### config.mk
export PLATFORM = ihp-sg13g2
export DESIGN_NAME = poly_deci_ctrl
export DESIGN_NICKNAME = d
export VERILOG_FILES = /design/src/rtl/poly_deci_ctrl.sv
export SDC_FILE = /design/constraint.sdc
export NUM_CORES = 2
export LEC_CHECK = 0
export BUFFER_PORTS_ARGS = -buffer_cell sg13g2_buf_2
export CORE_MARGIN = 20
export CORE_UTILIZATION = 25
export DETAILED_ROUTE_END_ITERATION = 16
export GPL_ROUTABILITY_DRIVEN = 1
export GPL_TIMING_DRIVEN = 0
export PLACE_DENSITY = 0.39
export SETUP_SLACK_MARGIN = 0.4
export SLEW_MARGIN = 20
export SYNTH_ARGS = -nofsm -noshare
export SYNTH_HDL_FRONTEND = slang
export SYNTH_SLANG_ARGS = --single-unit
### constraint.sdc
create_clock -name clk -period 55.4 [get_ports clk]
set_input_delay 2.77 -clock clk [delete_from_list [all_inputs] [get_ports clk]]
set_output_delay 2.77 -clock clk [all_outputs]
set_load 0.1 [all_outputs]
### src/rtl/poly_deci_ctrl.sv
// Sequencer and double-buffered coefficient manager for a polyphase decimator.
// Swaps the tap bank on an output boundary, then flushes the decimator and masks its warm-up outputs.
module poly_deci_ctrl #(
    parameter int RATE    = 4,
    parameter int TAP_LEN = 32,
    parameter int WARM    = (TAP_LEN + RATE - 1) / RATE,
    parameter int AW      = $clog2(TAP_LEN)
) (
    input  logic                             clk,
    input  logic                             rst,
    input  logic                             run,
    input  logic [15:0]                      cke_period,
    output logic                             cke,
    output logic                             deci_rst,
    input  logic                             deci_cke_out,
    output logic                             valid_out,
    input  logic                             wr_en,
    input  logic [AW-1:0]                    wr_addr,
    input  logic signed [15:0]               wr_data,
    input  logic                             commit,
    output logic                             busy,
    output logic                             commit_done,
    output logic                             wr_drop,
    output logic signed [TAP_LEN-1:0][15:0]  tap
);

    localparam int WCW = $clog2(WARM + 1);

    typedef enum logic [1:0] {
        S_WARMUP  = 2'd0,
        S_RUN     = 2'd1,
        S_PENDING = 2'd2,
        S_FLUSH   = 2'd3
    } state_t;

    state_t         state_q, state_d;
    logic [WCW-1:0] wcnt_q, wcnt_d;
    logic [1:0]     fcnt_q, fcnt_d;
    logic [15:0]    cnt_q;
    logic           cke_q;
    logic           done_q, done_d;
    logic           drop_q;
    logic           init_q;
    logic           swap;
    logic           accepting;
    logic           addr_ok;
    logic           wr_ok;

    assign accepting = (state_q == S_WARMUP) || (state_q == S_RUN);
    assign addr_ok   = ({1'b0, wr_addr} < (AW + 1)'(TAP_LEN));
    assign wr_ok     = wr_en && addr_ok && accepting;

    always_comb begin
        state_d = state_q;
        wcnt_d  = wcnt_q;
        fcnt_d  = fcnt_q;
        done_d  = 1'b0;
        swap    = 1'b0;
        case (state_q)
            S_WARMUP: begin
                if (commit) begin
                    state_d = S_PENDING;
                end else if (deci_cke_out) begin
                    wcnt_d = wcnt_q - 1'b1;
                    if (wcnt_q == WCW'(1)) begin
                        state_d = S_RUN;
                    end
                end
            end
            S_RUN: begin
                if (commit) begin
                    state_d = S_PENDING;
                end
            end
            S_PENDING: begin
                // Stopping the sample stream also counts as a safe boundary.
                if (deci_cke_out || !run) begin
                    swap    = 1'b1;
                    state_d = S_FLUSH;
                    fcnt_d  = 2'd2;
                end
            end
            default: begin
                if (fcnt_q == 2'd1) begin
                    state_d = S_WARMUP;
                    wcnt_d  = WCW'(WARM);
                    done_d  = 1'b1;
                end else begin
                    fcnt_d = fcnt_q - 2'd1;
                end
            end
        endcase
    end

    always_ff @(posedge clk or posedge rst) begin
        if (rst) begin
            state_q <= S_WARMUP;
            wcnt_q  <= WCW'(WARM);
            fcnt_q  <= 2'd0;
            done_q  <= 1'b0;
            drop_q  <= 1'b0;
            init_q  <= 1'b1;
        end else begin
            state_q <= state_d;
            wcnt_q  <= wcnt_d;
            fcnt_q  <= fcnt_d;
            done_q  <= done_d;
            drop_q  <= wr_en && !wr_ok;
            init_q  <= 1'b0;
        end
    end

    // Gating on the next state keeps cke low for every cycle spent in FLUSH.
    always_ff @(posedge clk or posedge rst) begin
        if (rst) begin
            cnt_q <= 16'd0;
            cke_q <= 1'b0;
        end else if (!run || state_d == S_FLUSH) begin
            cnt_q <= 16'd0;
            cke_q <= 1'b0;
        end else if (cnt_q == 16'd0) begin
            cnt_q <= cke_period;
            cke_q <= 1'b1;
        end else begin
            cnt_q <= cnt_q - 16'd1;
            cke_q <= 1'b0;
        end
    end

    for (genvar gi = 0; gi < TAP_LEN; gi++) begin : g_tap
        logic signed [15:0] shadow_q;
        logic signed [15:0] tap_q;

        always_ff @(posedge clk or posedge rst) begin
            if (rst) begin
                shadow_q <= '0;
                tap_q    <= '0;
            end else begin
                if (wr_ok && wr_addr == AW'(gi)) begin
                    shadow_q <= wr_data;
                end
                if (swap) begin
                    tap_q <= shadow_q;
                end
            end
        end

        assign tap[gi] = tap_q;
    end

    assign cke         = cke_q;
    assign deci_rst    = init_q || (state_q == S_FLUSH);
    assign valid_out   = (state_q == S_RUN) && deci_cke_out;
    assign busy        = (state_q == S_PENDING) || (state_q == S_FLUSH);
    assign commit_done = done_q;
    assign wr_drop     = drop_q;

endmodule

==> Word level (Yosys, flattened, before mapping) <==
Cells that the tools add are included.
{ "word_totals": {"register_bits": 1052, "inputBits": 43, "elab_cells": 191, "output_inout_bits": 518} }
{ "classes": {"eq_ne": 41, "n_bitwise": 2, "add_sub_neg": 3, "n_reduce_logical": 51, "n_mux": 22} }
{ "ops": {"columns": ["op", "n"], "rows": [
  ["5-bit equality test, second input constant", 16],
  ["5-bit by 4-bit equality test with 1-bit output, second input constant", 8],
  ["1-bit logical AND", 35],
  ["16-bit two-way mux", 2],
  ["5-bit by 3-bit equality test with 1-bit output, second input constant", 4],
  ["16-bit zero test", 1],
  ["2-bit two-way mux", 8],
  ["16-bit by 1-bit subtractor with 16-bit output, second input constant", 1],
  ["4-bit two-way mux", 3],
  ["5-bit by 2-bit equality test with 1-bit output, second input constant", 2],
  ["4-bit case mux with 2 select lines", 1],
  ["2-bit equality test, second input constant", 3],
  ["1-bit two-way mux", 6],
  ["2-bit != test, second input constant", 3],
  ["2-bit case mux with 3 select lines", 1],
  ["5-bit by 1-bit equality test with 1-bit output, second input constant", 1],
  ["5-bit zero test", 1],
  ["1-bit logical OR", 5],
  ["2-bit by 1-bit equality test with 1-bit output, second input constant", 2],
  ["4-bit by 1-bit equality test with 1-bit output, second input constant", 1],
  ["2-bit case mux with 2 select lines", 1],
  ["4-bit AND reduction", 1],
  ["2-bit OR reduction", 2],
  ["4-bit by 1-bit subtractor with 4-bit output, second input constant", 1],
  ["other kinds (8)", 10]
]} }

==> Depth between registers and ports, before layout <==
{ "depth": {"ltp_word": 8, "ltp_mapped": 9, "mapped_depth_nobuf": 4} }

==> Worst setup path after synthesis <==
Ideal clock, no wire load.
{ "synth_path": {"kind": "input to output", "start": "input deci_cke_out", "end": "output valid_out", "stages": 3, "setup_slack_ns": 49.105, "arrival_time_ns": 3.525, "required_time_ns": 52.630, "cell_sequence": "nand2b_1 buf_1 nor2_1"} }
{ "synth_between": {"elab_chain_len": 1} }
{ "synth_lines": {"columns": ["element", "line_no", "source"], "rows": [
  ["start: declaration", "15", "input logic deci_cke_out,"],
  ["1-bit logical AND", "153", "assign valid_out = (state_q == S_RUN) && deci_cke_out;"],
  ["end: declaration", "16", "output logic valid_out,"]
]} }
Every way passes these cells.

==> Final worst setup path <==
Same ends and word-level chain as after synthesis.

==> summary.md <==
| Metric | Value |
|---|---|
| Outcome | `finished with violations` |
| Failing checks | `fanout limit` |
| PortBufs | `540` |
| Peak VDD IR | `0.000534 V` |
| Grt ovf | `0` |
| Worst hold slack | `301 ps` |
| Hold Crit Depth | `1` |
| Metal4 wire length | `1660 µm` |
| Cell area after synthesis | `74600 µm²` |
| Most instantiated library cell after synthesis | `dfrbpq_1` |
| FF+latch count, synth | `1052` |
| Final-layout fill cell count | `approximately 18000` |
| Vias in the first global route | `26400` |
| Hold Startpoint | `g_tap[12].shadow_q[12]$_DFFE_PP0P_` |
| Die area | `about 340000 µm²` |
| Detailed Route WL | `213000 µm` |
| Synth area leaders | `dfrbpq_1 (69%), mux2_1 (25%), buf_8 (1.3%), buf_4 (1.0%), buf_1 (0.68%)` |
| Final-report hold violation count | `0` |
| Register area share after synthesis | `between 60% and 70%` |
| Slew Limit Fails | `0` |
| Critical path startpoint category | `input port` |
| Flop-to-flop setup slack | `52770 ps` |
| Final core utilization | `30.6%` |
| RSZ-0062 raised after global routing | `no` |
| Worst R2R End | `g_tap[19].tap_q[2]$_DFFE_PP0P_` |
| CP Max Fanout | `5` |
| First-pass GRT wire length | `approximately 280000 µm` |
| Vias | `around 23000` |
| Residual DRC count | `0` |
| Maxcap violations | `0` |
| CTS Sinks | `roughly 1100` |
| Placed Instance Area | `81900 µm²` |
| Actual slew at the worst max-slew pin | `about 520 ps` |
| Core Box Area | `295000 µm²` |
| Row count | `about 140` |
| Gr usage total | `under 10%` |
| Largest net degree at the start of global routing | `17` |
| Initial DRC Count | `728` |
| Static leakage | `13500 nW` |
| Hpwl dp | `167000 µm` |
| Placer Congestion | `0.546` |
| Reg2reg path depth | `12` |
| Tap Count | `0` |
| DRT antenna net count | `0` |
| Worst R2R Start | `state_q[1]$_DFF_PP0_` |
| WP data required | `52630 ps` |
| Clock Latency Late Sink | `roughly 430 ps` |
| Hold Path Class | `reg -> reg` |
| First-pass iteration count of the detailed router | `4` |
| Hold Path End | `g_tap[12].tap_q[12]$_DFFE_PP0P_` |
| Crit path from | `deci_cke_out` |
| Max clock buf depth | `4` |
| Crit path kind | `in -> out` |
| Top layer in use | `Metal4` |
| Die height | `about 590 µm` |
| P&R area growth vs syn | `21.1%` |
| Cell taking the most area after synthesis | `dfrbpq_1` |
| TNS Setup | `0 ps` |
| Pre-CTS setup slack | `around 50000 ps` |
| TritonCTS buffer count | `181` |
| Syn Inst Count | `2464` |
| Cts hold-fix bufs | `0` |
| Arr. time, crit path | `roughly 3300 ps` |
| Synth cell count leaders | `dfrbpq_1 (1052), mux2_1 (1025), buf_1 (70)` |
| DRT Metal2 WL | `104000 µm` |
| Clock Skews | `16.7 ps` |
| Most used DFF post-synth | `dfrbpq_1` |
| Mean post-synth cell area | `30.3 µm²` |
| Starting Density | `between 20% and 30%` |
| Max frequency | `165 MHz` |
| Die width | `around 590 µm` |
| IO Pins | `561` |
| Share of cells above drive strength 1 | `25.1%` |
| Post CTS Setup Buffer Count | `0` |
| Number of synthesis warnings | `1` |
| Power density cells | `35.1 nW/µm²` |
| PostCTS Resize Cnt | `0` |
| Metal3 routed WL | `approximately 110000 µm` |
| CTS tree | `done` |
| N_diodes | `0` |
| Inst Count DP | `3337` |
| Initial antenna violation count | `11` |
| Post-synthesis cell type count | `34` |
| Pins over their fanout limit | `1` |
| Routed len/inst | `60.5 µm` |
| Overall power | `3.17 mW` |
| Syn nets | `2507` |
| Relative slew slack | `between 70% and 80%` |
| Final worst setup slack | `between 40000 and 50000 ps` |
| DR vias/cell | `6.46` |
| Worst setup EP type | `primary output` |
| Final setup vio count | `0` |
| Clock transition at the registers of the reported paths | `30 ps` |
| Finished Layout Cells | `3523` |
| Design Area, Final | `90300 µm²` |
| Fin crit share | `a little over a tenth` |
| Clk root buf | `buf_16` |
| Nets | `3563` |
| Yosys top cell area share | `69.1%` |
| CTS HTree Levels | `5` |
| Shortest period the worst path allows | `about 6100 ps` |
[critical path, cell delays in order]
cell and delay (ps):
buf_2 60, nand2b_1 50, buf_1 110, nor2_1 70
buf_2 230
[kinds of logic after synthesis]
kind of cell,synth area share (%)
AO/OA/AOI/OAI,0.324
multiplexers,24.9
AND/OR/NAND/NOR,1.53
XOR/XNOR,0.175
buffers and inverters,3.91
other,0.00973
flip-flops,69.1
[power by group]
part	total, mW	internal, mW	switching [mW]
registers	1.44	1.35	0.0903
logic	0.979	0.284	0.695
clock network	0.748	0.486	0.249
total	3.17	2.12	1.03
[routing by layer]
layer | vias up | global-route usage [%]
Metal5 | - | 0
Metal4 | 0 | 0
Metal3 | 108 | 14.4
Metal2 | 11000 | 17.2
Metal1 | 11600 | -
[cell usage in the layout, fill, tap and decap left out, types with 2 or more instances in the layout]
cell type,n
xnor2_1,7
nor2b_2,3
or4_1,2
buf_2,592
nor3_2,2
nor4_1,3
o21ai_1,9
a221oi_1,7
nand2_1,21
nor3_1,23
mux2_1,1025
inv_1,14
xor2_1,2
nand2_2,2
a21oi_1,2
nor2_1,27
buf_8,41
nand3_1,8
buf_4,52
or2_1,6
a21o_1,2
nand2b_1,11
nor2b_1,4
nor4_2,3
buf_16,188
nand4_1,4
dfrbpq_1,1052
and2_1,2
buf_1,403
[sequential cells by signal, summed over array words and instances (netlist names)]
name,flops
cnt_q,16
state_q,2
commit_done,1
g_tap.shadow_q,512
g_tap.tap_q,512
wcnt_q,4
init_q,1
fcnt_q,2
wr_drop,1
cke,1
[worst max path at each step]
stage | endpoint | slack [ps] | cells past startpoint
detailed placement | valid_out | 49320 | 5
global placement | g_tap[6].tap_q[0]$_DFFE_PP0P_ | 24810 | 2
CTS | valid_out | 49320 | 5
global route | valid_out | 49270 | 5
floorplan | cke$_DFF_PP0_ | 34810 | 1
finish | valid_out | 49330 | 5
[layout make-up]
type,count,area [µm²],area share [%]
sequential,1052,51500,57.1
timing repair buffer,873,7320,8.10
clock buffer,185,8390,9.29
clock inverter,1,10.9,0.0121
inverter,14,76.2,0.0844
buffer,218,2840,3.14
multi-input combinational,1179,20100,22.3
tie,1,7.26,0.00804
No activity file was read; power rests on OpenSTA's default activity.
